--- src/rtl/correlator_pkg.sv ---
// Shared definitions for the correlator host command path: sync byte, register map,
// baud helper and the FSM state encodings used by the UART receiver blocks.
package correlator_pkg;

    localparam logic [7:0] CMD_SYNC_BYTE = 8'hA5;

    localparam int REG_INTEG_LEN  = 0;
    localparam int REG_SAMPLE_DIV = 1;
    localparam int REG_MODE       = 2;
    localparam int REG_SPARE      = 3;

    function automatic int clks_per_bit(input int clkHz, input int baud);
        return clkHz / baud;
    endfunction

    typedef enum logic [2:0] {
        RX_IDLE, RX_START, RX_DATA, RX_STOP, RX_BREAK
    } rx_state_t;

    typedef enum logic [2:0] {
        PKT_SYNC, PKT_ADDR, PKT_D3, PKT_D2, PKT_D1, PKT_D0, PKT_SUM
    } pkt_state_t;

endpackage

--- src/rtl/uart_rx_byte.sv ---
// 8N1 UART byte receiver: two-flop RX synchroniser plus mid-bit sampling byte FSM.
module uart_rx_byte
    import correlator_pkg::*;
#(
    parameter int CLKS_PER_BIT = 217
) (
    input  logic       clk,
    input  logic       rst_n,
    input  logic       rx_i,
    output logic       byte_valid_o,
    output logic [7:0] byte_data_o,
    output logic       frame_error_o
);

    localparam int CNT_W = $clog2(CLKS_PER_BIT);
    localparam logic [CNT_W-1:0] FULL_RELOAD = CNT_W'(CLKS_PER_BIT - 1);
    localparam logic [CNT_W-1:0] HALF_RELOAD = CNT_W'(CLKS_PER_BIT / 2 - 1);

    logic             rxMeta_q, rxSync_q;
    rx_state_t        state_q, state_d;
    logic [CNT_W-1:0] cnt_q, cnt_d;
    logic [2:0]       bitIdx_q, bitIdx_d;
    logic [7:0]       shift_q, shift_d;
    logic             byteValid_q, byteValid_d;
    logic [7:0]       byteData_q, byteData_d;
    logic             frameError_q, frameError_d;

    always_ff @(posedge clk or negedge rst_n) begin
        if (!rst_n) begin
            rxMeta_q     <= 1'b1;
            rxSync_q     <= 1'b1;
            state_q      <= RX_IDLE;
            cnt_q        <= '0;
            bitIdx_q     <= '0;
            shift_q      <= '0;
            byteValid_q  <= 1'b0;
            byteData_q   <= '0;
            frameError_q <= 1'b0;
        end else begin
            rxMeta_q     <= rx_i;
            rxSync_q     <= rxMeta_q;
            state_q      <= state_d;
            cnt_q        <= cnt_d;
            bitIdx_q     <= bitIdx_d;
            shift_q      <= shift_d;
            byteValid_q  <= byteValid_d;
            byteData_q   <= byteData_d;
            frameError_q <= frameError_d;
        end
    end

    // The line is always high when entering IDLE (BREAK waits for it), so a low level
    // here is the start-bit falling edge; this keeps back-to-back bytes from being lost.
    always_comb begin
        state_d      = state_q;
        cnt_d        = cnt_q;
        bitIdx_d     = bitIdx_q;
        shift_d      = shift_q;
        byteValid_d  = 1'b0;
        byteData_d   = byteData_q;
        frameError_d = 1'b0;
        case (state_q)
            RX_IDLE: begin
                if (!rxSync_q) begin
                    state_d = RX_START;
                    cnt_d   = HALF_RELOAD;
                end
            end
            RX_START: begin
                if (cnt_q != '0) begin
                    cnt_d = cnt_q - 1'b1;
                end else if (!rxSync_q) begin
                    state_d  = RX_DATA;
                    cnt_d    = FULL_RELOAD;
                    bitIdx_d = '0;
                end else begin
                    state_d = RX_IDLE;
                end
            end
            RX_DATA: begin
                if (cnt_q != '0) begin
                    cnt_d = cnt_q - 1'b1;
                end else begin
                    shift_d  = {rxSync_q, shift_q[7:1]};
                    cnt_d    = FULL_RELOAD;
                    bitIdx_d = bitIdx_q + 1'b1;
                    if (bitIdx_q == 3'd7) state_d = RX_STOP;
                end
            end
            RX_STOP: begin
                if (cnt_q != '0) begin
                    cnt_d = cnt_q - 1'b1;
                end else if (rxSync_q) begin
                    byteValid_d = 1'b1;
                    byteData_d  = shift_q;
                    state_d     = RX_IDLE;
                end else begin
                    frameError_d = 1'b1;
                    state_d      = RX_BREAK;
                end
            end
            RX_BREAK: begin
                if (rxSync_q) state_d = RX_IDLE;
            end
            default: state_d = RX_IDLE;
        endcase
    end

    assign byte_valid_o  = byteValid_q;
    assign byte_data_o   = byteData_q;
    assign frame_error_o = frameError_q;

endmodule

--- src/rtl/uart_cmd_receiver.sv ---
// Host command receiver: UART bytes -> framed register-write packets
// (A5, addr, D3..D0, checksum) for the correlator configuration registers.
module uart_cmd_receiver
    import correlator_pkg::*;
#(
    parameter int CLK_FREQUENCY = 50000000,
    parameter int BAUD_RATE     = 230400,
    parameter int NUM_REGS      = 4,
    parameter int DATA_WIDTH    = 32,
    parameter int TIMEOUT_BITS  = 40
) (
    input  logic                        clk,
    input  logic                        rst_n,
    input  logic                        RX,
    output logic                        byte_valid,
    output logic [7:0]                  byte_data,
    output logic                        cmd_valid,
    output logic [$clog2(NUM_REGS)-1:0] cmd_addr,
    output logic [DATA_WIDTH-1:0]       cmd_data,
    output logic                        frame_error,
    output logic                        cmd_error
);

    localparam int CLKS_PER_BIT = clks_per_bit(CLK_FREQUENCY, BAUD_RATE);
    localparam int ADDR_W       = $clog2(NUM_REGS);
    localparam int TIMEOUT_CLKS = TIMEOUT_BITS * CLKS_PER_BIT;
    localparam int GAP_W        = $clog2(TIMEOUT_CLKS + 1);
    localparam logic [7:0]       NUM_REGS_B   = 8'(NUM_REGS);
    localparam logic [GAP_W-1:0] GAP_LIMIT    = GAP_W'(TIMEOUT_CLKS);

    logic       rxByteValid, rxFrameError;
    logic [7:0] rxByte;

    uart_rx_byte #(
        .CLKS_PER_BIT(CLKS_PER_BIT)
    ) u_rx (
        .clk          (clk),
        .rst_n        (rst_n),
        .rx_i         (RX),
        .byte_valid_o (rxByteValid),
        .byte_data_o  (rxByte),
        .frame_error_o(rxFrameError)
    );

    pkt_state_t            state_q, state_d;
    logic [7:0]            sum_q, sum_d;
    logic [7:0]            addr_q, addr_d;
    logic [DATA_WIDTH-1:0] data_q, data_d;
    logic [GAP_W-1:0]      gap_q, gap_d;
    logic                  cmdValid_q, cmdValid_d;
    logic                  cmdError_q, cmdError_d;
    logic [ADDR_W-1:0]     cmdAddr_q, cmdAddr_d;
    logic [DATA_WIDTH-1:0] cmdData_q, cmdData_d;

    always_ff @(posedge clk or negedge rst_n) begin
        if (!rst_n) begin
            state_q    <= PKT_SYNC;
            sum_q      <= '0;
            addr_q     <= '0;
            data_q     <= '0;
            gap_q      <= '0;
            cmdValid_q <= 1'b0;
            cmdError_q <= 1'b0;
            cmdAddr_q  <= '0;
            cmdData_q  <= '0;
        end else begin
            state_q    <= state_d;
            sum_q      <= sum_d;
            addr_q     <= addr_d;
            data_q     <= data_d;
            gap_q      <= gap_d;
            cmdValid_q <= cmdValid_d;
            cmdError_q <= cmdError_d;
            cmdAddr_q  <= cmdAddr_d;
            cmdData_q  <= cmdData_d;
        end
    end

    // Frame errors abort the packet; the gap counter runs only while a packet is open.
    always_comb begin
        state_d    = state_q;
        sum_d      = sum_q;
        addr_d     = addr_q;
        data_d     = data_q;
        gap_d      = gap_q;
        cmdValid_d = 1'b0;
        cmdError_d = 1'b0;
        cmdAddr_d  = cmdAddr_q;
        cmdData_d  = cmdData_q;
        if (rxFrameError) begin
            state_d = PKT_SYNC;
            gap_d   = '0;
        end else if (rxByteValid) begin
            gap_d = '0;
            case (state_q)
                PKT_SYNC: if (rxByte == CMD_SYNC_BYTE) state_d = PKT_ADDR;
                PKT_ADDR: begin
                    addr_d  = rxByte;
                    sum_d   = rxByte;
                    state_d = PKT_D3;
                end
                PKT_D3, PKT_D2, PKT_D1, PKT_D0: begin
                    data_d = {data_q[DATA_WIDTH-9:0], rxByte};
                    sum_d  = sum_q + rxByte;
                    case (state_q)
                        PKT_D3:  state_d = PKT_D2;
                        PKT_D2:  state_d = PKT_D1;
                        PKT_D1:  state_d = PKT_D0;
                        default: state_d = PKT_SUM;
                    endcase
                end
                PKT_SUM: begin
                    if (rxByte == sum_q && addr_q < NUM_REGS_B) begin
                        cmdValid_d = 1'b1;
                        cmdAddr_d  = addr_q[ADDR_W-1:0];
                        cmdData_d  = data_q;
                    end else begin
                        cmdError_d = 1'b1;
                    end
                    state_d = PKT_SYNC;
                end
                default: state_d = PKT_SYNC;
            endcase
        end else if (state_q != PKT_SYNC) begin
            if (gap_q == GAP_LIMIT) begin
                state_d = PKT_SYNC;
                gap_d   = '0;
            end else begin
                gap_d = gap_q + 1'b1;
            end
        end
    end

    assign byte_valid  = rxByteValid;
    assign byte_data   = rxByte;
    assign frame_error = rxFrameError;
    assign cmd_valid   = cmdValid_q;
    assign cmd_error   = cmdError_q;
    assign cmd_addr    = cmdAddr_q;
    assign cmd_data    = cmdData_q;

endmodule

--- config.mk ---
export PLATFORM = ihp-sg13g2
export DESIGN_NAME = uart_cmd_receiver
export DESIGN_NICKNAME = d
export VERILOG_FILES = /design/src/rtl/correlator_pkg.sv /design/src/rtl/uart_rx_byte.sv /design/src/rtl/uart_cmd_receiver.sv
export SDC_FILE = /design/constraint.sdc
export NUM_CORES = 1
export LEC_CHECK = 0
export BUFFER_PORTS_ARGS = -buffer_cell sg13g2_buf_2
export CAP_MARGIN = 5
export CORE_AREA = 24 24 165 168
export DETAILED_ROUTE_END_ITERATION = 12
export DIE_AREA = 0 0 189 192
export GPL_TIMING_DRIVEN = 1
export PLACE_DENSITY = 0.86
export SLEW_MARGIN = 20
export SYNTH_ARGS = -nofsm -noshare
export SYNTH_HDL_FRONTEND = slang
export SYNTH_HIERARCHICAL = 1
export SYNTH_SLANG_ARGS = --single-unit
export TNS_END_PERCENT = 10
--- constraint.sdc ---
create_clock -name clk -period 1.8 [get_ports clk]
set_input_delay 0.36 -clock clk [delete_from_list [all_inputs] [get_ports clk]]
set_output_delay 0.36 -clock clk [all_outputs]
set_load 0.01 [all_outputs]
Yosys cells after proc, flatten, opt, wreduce, memory -nomap -nowiden
Index checks and enable logic that the tools add are counted.

storage, ports and cells
  bits in registers = 135
  input bits = 3
  output and inout bits = 46
  word-level logic and storage cells = 115

cells by class
  add/sub/neg operators = 4
  magnitude comparators = 1
  equal/unequal tests = 24
  mux-type cells = 45
  bitwise gates (word level) = 2
  reductions and logical operators = 21

operator list
  kind                     count
  $mux W14                 4
  $mux W3                  15
  $mux W8                  5
  $pmux W8 S4              1
  $pmux W3 S3              2
  $pmux W8 S2              1
  $eq A3 B3 Y1 const B     5
  $pmux W3 S5              1
  $reduce_and A3 Y1        5
  $add A14 B1 Y14 const B  1
  $eq A14 B14 Y1 const B   1
  $mux W1                  14
  $eq A3 B2 Y1 const B     4
  $reduce_and A4 Y1        3
  $ne A2 B2 Y1 const B     5
  $reduce_bool A3 Y1       3
  $add A8 B8 Y8            1
  $eq A8 B8 Y1             1
  $eq A8 B8 Y1 const B     1
  $lt A8 B3 Y1 const B     1
  $reduce_bool A8 Y1       1
  $sub A8 B1 Y8 const B    1
  $eq A3 B1 Y1 const B     2
  $logic_not A3 Y1         2
  13 further kinds         17

Logic depth before layout (Yosys ltp)
Gate-level depths: netlist (run 1).

  word-level depth = 6
  depth in mapped cells = 10

Cells and area by module
The synthesis (run 1) kept the hierarchy.

by module, submodules not included
  module             instances  cells an instance  area each (um^2)  seq. area each (um^2)
  uart_cmd_receiver  1          406                8565.7            4947.9
  uart_rx_byte       1          149                2901.1            1665.6

Least setup slack after synthesis (run 1)
No wires, ideal clock.

  path kind = register -> register
  from = register u_rx.byteData_q[0] (netlist: u_rx/byte_data_o[0])
  to = register sum_q[7]
  setup time = 0.138 ns
  arrival = 1.330 ns
  data required time = 1.662 ns
  slack = 0.331 ns
  cell stages (with the launch flop) = 10
  path buffers = 2
  period minus slack after synthesis = 1.469 ns
  cell sequence = dfrbpq_1 buf_16 nand3_1 and3_1 a221oi_1 buf_2 a21oi_2 nor3_1 mux2_1 a221oi_1

between the ends
  cells in the longest elaborated chain, start to end = 2

ends and longest elaborated chain
  what                    line                      RTL
  start, declared         uart_rx_byte.sv:25        logic [7:0] byteData_q, byteData_d;
  start signal, assigned  uart_rx_byte.sv:47        byteData_q <= byteData_d;
  $add A8 B8 Y8           uart_cmd_receiver.sv:104  sum_d = sum_q + rxByte;
  $pmux W8 S2             uart_cmd_receiver.sv:95   case (state_q)
  end signal, assigned    uart_cmd_receiver.sv:68   sum_q <= sum_d;
  end, declared           uart_cmd_receiver.sv:46   logic [7:0] sum_q, sum_d;

No other way between the ends.
A chain may end at the register's enable or synchronous reset.

Worst setup path after layout (run 1)
  from = register sum_q[0]
  to = register sum_q[7]

between the ends
  cells in the longest elaborated chain, start to end = 2

ends and longest elaborated chain
  what           line
  $add A8 B8 Y8  uart_cmd_receiver.sv:104
  $pmux W8 S2    uart_cmd_receiver.sv:95

No other way between the ends.

==> metrics.csv, run 1 <==
stage,metric,value,unit
status,status,"finished, violations left",
status,failing checks,max-fanout violations,
setup_path,crit-path max FO,8,
synthesis,synth unique cells,34,
route,WL per Instance,30.20,um
timing,Final Hold Viols,0,
synthesis,ranking of synthesized cells by area,"dfrbpq_1 (58%), mux2_1 (15%), o21ai_1 (2.8%), nor2_1 (2.3%), a21oi_1 (2.0%)",
global_route,initial antenna violation count,0,
timing,RSZ-0062 raised after global routing,false,
route,routed vias/inst,6.862,
setup_path,worst r2r src,sum_q[0],
pwr,Max VDD drop,6041,uV
synthesis,syn avg cell area,20.66,um^2
run,number of max-cap violations,0,
clocking,clk slew on worst S/H paths,0.03,ns
setup_path,CP arrival,1.86,ns
global_route,first-pass GRT wire length,32.59,mm
setup_path,reg2reg path depth,8,
synthesis,Synth Flop Type,dfrbpq_1,
global_route,total grt overflow,0,
global_route,vias in the first global route,4646,
timing,Final Skew,0.007906,ns
clocking,post-CTS sizing,0,
synthesis,largest family of logic cells by synthesized area,multiplexers,
clocking,TritonCTS clock tree,built,
setup_path,FF-to-FF setup slack,0.16,ns
synthesis,complex-gate fraction of the synthesized area,6.882,%
clocking,hold buffer count at cts,0,
setup_path,Critical Path RT,2.02,ns
floorplanning,# IOs,49,
floorplanning,die area,36290,um^2
floorplanning,die height,192,um
synthesis,"count leader, synth",dfrbpq_1,
timing,Fmax,608.6,MHz
timing,Final Critical Period,1.643,ns
synthesis,Post-synth top cells,"dfrbpq_1 (135), mux2_1 (92), nor2_1 (37)",
synthesis,sequential share of the synthesized area,57.67,%
place,port buffer count,48,
timing,Final Setup Violations,0,
route,initial drt markers,269,
route,Post-Route WL,20.60,mm
floorplanning,Site Rows,37,
floorplanning,core footprint,19670,um^2
setup_path,startpoint types,flop,
floorplanning,Die X,189,um
route,# DRC,0,
pwr,power density cells,622.3,nW/um^2
setup_path,crit end category,flop,
route,TritonRoute pass-1 iters,4,
final_layout,Area Growth Syn to Fin,17.50,%
synthesis,Mapped Area,11470,um^2
timing,Fin Setup TNS,0,ns
clocking,clock latency at the later pin of the worst-skew pair,0.36,ns
global_route,GR Util Metal4,0.1117,%
pwr,Power Total,8.384,mW
timing,period utilization,91.29,%
setup_path,R2R Path End,sum_q[7],
final_layout,Final Net Count,680,
final_layout,ANT cells,0,
clocking,number of buffers created by CTS,49,
synthesis,mux share of post-synthesis cell area,14.56,%
synthesis,synthesized flop and latch total,135,
place,dpl hpwl,13.71,mm
synthesis,Syn Nets,558,
synthesis,Synth top area share,57.67,%
synthesis,simple-gate share of the synthesized area,13.80,%
min_path,WHS Path Cells,2,
final_layout,share of cells above drive strength 1,15.69,%
clocking,H-tree levels,5,
clocking,clock tree buffer depth,3,
global_route,Metal2 usage in global routing,20.64,%
clocking,Root Buffer,buf_8,
min_path,HP Start,RX,
setup_path,WS Path Type,reg2reg,
timing,Least-Margin Pin Slew,0.3465,ns
global_route,GR peak layer,Metal2,
global_route,gr usage total,7.775,%
place,Final GP Congestion,0.5314,
global_route,pin count of the biggest net entering global routing,17,
timing,Slew headroom,86.18,%
min_path,WHS Endpoint,u_rx/rxMeta_q,
synthesis,post-synthesis xor/xnor area fraction,2.532,%
global_route,Metal3 usage,11.48,%
route,ANT nets after route,0,
floorplanning,Starting Density,58.30,%
synthesis,synthesized netlist cell count,555,
min_path,min-delay worst type,in2reg,
clocking,clk sink count,135,
pwr,static leakage,503.8,nW
synthesis,leading area contributor after synthesis,dfrbpq_1,
synthesis,YS warnings,4,
timing,Pins Over Slew Limit,0,
route,DR vias,4680,
timing,max-fanout violation count,1,
floorplanning,Taps Inserted,0,
how the worst max path moves through the flow:
stage / from / to / slack (ns) / cells past startpoint
CTS: sum_q[0] / sum_q[7] / 0.09 / 7
floorplan: u_rx/byte_data_o[0] / sum_q[7] / 0.33 / 9
global route: sum_q[0] / sum_q[5] / 0.03 / 8
finish: sum_q[0] / sum_q[7] / 0.16 / 8
detailed placement: sum_q[0] / sum_q[7] / 0.12 / 7
global placement: sum_q[0] / sum_q[7] / 0.16 / 7
layer usage:
metal | share of wire [%] | wire length [um]
Metal2 | 53 | 11000
Metal3 | 42 | 8690
Metal4 | 4.4 | 904
Metal5 | 0.029 | 6
cells by family (layout without fill, tap and decap cells):
kind of cell,count (synthesis),in the layout
mux,92,92
simple gates,174,174
flops,135,135
buf+inv,55,182
compound gates,79,79
xor+xnor,20,20
critical path, cell delays in order (launching register included):
cell and delay, ns:
dfrbpq_1 0.26, nand3_1 0.18, and3_1 0.13, a221oi_1 0.21, buf_2 0.15, a21oi_2 0.11
nor3_1 0.13, mux2_1 0.19, a221oi_1 0.14
area by class of cell:
cell class	instances	area (um^2)
Fill cell	795	6196
Inverter	18	97.98
Clock buffer	49	1504
Sequential cell	135	6613
Multi-Input combinational cell	365	4331
Timing Repair Buffer	108	889.1
Clock inverter	7	38.10
sequential cells by signal (all words and copies together) (netlist names), 8 cells and up:
signal and count:
addr_q 8, cmd_data 32, data_q 32, gap_q 14
sum_q 8, u_rx/byte_data_o 8, u_rx/cnt_q 8, u_rx/shift_q 8
through the flow:
| step | hold WS (ns) | std cells | instance area, um^2 | util [%] | worst slack (ns) |
|---|---|---|---|---|---|
| 4_1_cts | 0.08248 | 680 | 13460 | 68.42 | 0.09395 |
| 3_5_place_dp | 0.1869 | 624 | 11920 | 60.58 | 0.1159 |
| 2_1_floorplan | 0.1836 | 555 | 11470 | - | 0.3315 |
| 6_report | 0.1072 | 682 | 13470 | 68.50 | 0.1568 |
| 3_3_place_gp | 0.1867 | 624 | 11920 | 60.58 | 0.1605 |
| 5_1_grt | 0.06598 | 682 | 13470 | 68.50 | 0.02657 |
timing repair:
action,CTS,global route
endpoints found under the setup margin,0,2
endpoints found under the hold margin,0,0
setup buffers,0,2
cells in the final DEF (no fill, tap or decap), types with 11 or more instances in the layout:
cell type	synthesis	layout
inv_1	18	25
nor3_1	15	15
nand2_1	28	28
a21oi_1	25	25
o21ai_1	36	36
buf_16	1	16
buf_1	13	56
xor2_1	13	13
nand3_1	23	23
nor2_1	37	37
nand2b_1	11	11
nor4_1	11	11
buf_2	14	50
buf_8	3	33
dfrbpq_1	135	135
mux2_1	92	92
power by group:
part / total (mW) / switching [mW] / internal, mW
Combinational: 0.348 / 0.207 / 0.142
Sequential: 4.29 / 0.0867 / 4.20
Clock: 3.75 / 1.10 / 2.64
Total: 8.38 / 1.40 / 6.99
Power figures use the tool's default switching activity.
==> run 2, diff against run 1 <==
ABC_CLOCK_PERIOD_IN_PS = 1800   (was default)
CELL_PAD_IN_SITES_DETAIL_PLACEMENT = 0   (was default)
CELL_PAD_IN_SITES_GLOBAL_PLACEMENT = 1   (was default)
CORE_AREA = 24 24 177 180   (was 24 24 165 168)
DIE_AREA = 0 0 201 204   (was 0 0 189 192)
PLACE_DENSITY = 0.87   (was 0.86)
==> metrics.csv, run 2 (synthesis gave the netlist of run 1 again) <==
stage,metric,value,unit,change
route,initial drt markers,211,,-22%
setup_path,Critical Path RT,2.04,ns,+0.02 ns
clocking,clk sink count,135,,unchanged
timing,Final Skew,0.007324,ns,-0.0005817 ns
setup_path,startpoint types,flop,,
route,Metal2 Wirelength,9.820,mm,-11%
setup_path,crit path cell chain,"xnor2_1, nand4_1, nor4_1, nand2_2, buf_1, mux2_1",,
clocking,number of buffers created by CTS,49,,unchanged
setup_path,crit-path max FO,8,,unchanged
timing,Final Hold Viols,0,,unchanged
global_route,initial antenna violation count,0,,unchanged
clocking,clk slew on worst S/H paths,0.02,ns,about the same
status,status,"finished, violations left",,
floorplanning,Starting Density,49.69,%,-8.6 points
min_path,min-delay worst type,in2reg,,
timing,Slew headroom,85.40,%,-0.78 points
timing,Least-Margin Pin Slew,0.3662,ns,+0.01964 ns
clocking,clock tree buffer depth,3,,unchanged
pwr,Power Total,8.380,mW,about the same
setup_path,CP top delay family,simple AND/OR/NAND/NOR gates,,
timing,Final Setup Violations,0,,unchanged
floorplanning,Die X,201,um,+6.3%
timing,max-fanout violation count,1,,unchanged
final_layout,share of cells above drive strength 1,16.64,%,+0.95 points
place,dpl hpwl,13.51,mm,-1.5%
floorplanning,# IOs,49,,unchanged
floorplanning,die area,41000,um^2,+13%
place,Final GP Congestion,0.5031,,-5.3%
run,number of max-cap violations,0,,unchanged
final_layout,ANT cells,0,,unchanged
floorplanning,die height,204,um,+6.3%
pwr,static leakage,706.7,nW,+40%
setup_path,critical path launch point,sum_q[5],,
final_layout,Util after Layout,58.36,%,-10 points
global_route,first-pass GRT wire length,29.89,mm,-8.3%
timing,Fin Setup TNS,0,ns,unchanged
global_route,gr usage total,6.266,%,-1.5 points
timing,Final Critical Period,1.589,ns,-0.05458 ns
route,Post-Route WL,18.94,mm,-8.1%
route,TritonRoute pass-1 iters,4,,unchanged
clocking,clock latency at the later pin of the worst-skew pair,0.37,ns,about the same
clocking,TritonCTS clock tree,built,,
status,failing checks,max-fanout violations,,
clocking,Root Buffer,buf_8,,
route,WL per Instance,27.89,um,-7.7%
timing,period utilization,88.26,%,-3.0 points
timing,Fmax,629.5,MHz,+3.4%
setup_path,Crit path largest cell delay,0.30,ns,+0.04 ns
pwr,power density cells,622.2,nW/um^2,about the same
final_layout,"commonest non-fill, non-tap cell in the layout",dfrbpq_1,,
final_layout,Area Growth Syn to Fin,17.45,%,about the same
floorplanning,Taps Inserted,0,,unchanged
clocking,hold buffer count at cts,0,,unchanged
clocking,H-tree levels,5,,unchanged
setup_path,Buf/Inv on CP,1,,unchanged
global_route,total grt overflow,0,,unchanged
global_route,pin count of the biggest net entering global routing,17,,unchanged
timing,Pins Over Slew Limit,0,,unchanged
floorplanning,Site Rows,40,,+8.1%
final_layout,Final Net Count,677,,-0.44%
setup_path,WS Path Type,reg2reg,,
setup_path,CP max stage cell,nor4_1,,
place,DP Worst Slack,0.1798,ns,+0.06392 ns
place,port buffer count,48,,unchanged
min_path,HP Start,RX,,
setup_path,CP arrival,1.83,ns,-0.03 ns
timing,worst hold margin,0.09780,ns,-0.009409 ns
route,# DRC,0,,unchanged
route,routed vias/inst,6.485,,-5.5%
route,ANT nets after route,0,,unchanged
setup_path,worst r2r src,sum_q[5],,
route,routed wl Metal3,8.811,mm,+1.4%
timing,min setup slack post-route,0.2114,ns,+0.05458 ns
global_route,vias in the first global route,4538,,-2.3%
timing,RSZ-0062 raised after global routing,false,,
setup_path,crit end category,flop,,
route,DR vias,4403,,-5.9%
floorplanning,core footprint,23080,um^2,+17%
final_layout,most frequent cells in the layout,"dfrbpq_1 (135), mux2_1 (92), buf_2 (56), buf_1 (48), nor2_1 (37)",,
route,Metal4 WL,303,um,-66%
pwr,Max VDD drop,6170,uV,+2.1%
-- run 2: area by class of cell --
cell class | instances | area (um^2)
Sequential cell | 135 | 6613
Clock inverter | 7 | 38.10
Inverter | 18 | 97.98
Clock buffer | 49 | 1504
Multi-Input combinational cell | 365 | 4335
Timing Repair Buffer | 105 | 880.0
Fill cell | 1122 | 9611
-- run 2: repair_timing --
action / in CTS / in global routing
hold endpoints to repair: 0 / 0
endpoints found under the setup margin: 0 / 28
setup buffers: 0 / 0
gates resized for setup: 0 / 1
-- run 2: worst paths after layout --
check	end	slack (ns)	cells past startpoint
max reg2reg	cmd_data[16]	0.21	6
min	u_rx/rxMeta_q	0.1	2
min in group asynchronous	u_rx/shift_q[7]	0.35	2
max in group asynchronous	cmd_data[22]	0.98	4
min reg2reg	u_rx/rxSync_q	0.19	0
max	cmd_data[16]	0.21	6
-- run 2: layer usage --
metal   up-vias  GRT usage (%)  share of wire (%)
Metal2     2021          15.01                 52
Metal1     2308              -                  -
Metal3       74          10.42                 47
Metal5        -              0                  0
Metal4        0        0.06395                1.6
-- run 2: power breakdown --
part / internal [mW] / total [mW] / switching (mW)
sequential: 4.20 / 4.29 / 0.0866
combinational: 0.143 / 0.341 / 0.198
clock: 2.64 / 3.75 / 1.11
-- run 2: per-stage QoR --
step / instance area (um^2) / instances
finish: 13470 / 679
global route: 13470 / 679
CTS: 13460 / 679
detailed placement: 11920 / 623
global placement: 11920 / 623
floorplan: 11470 / 555
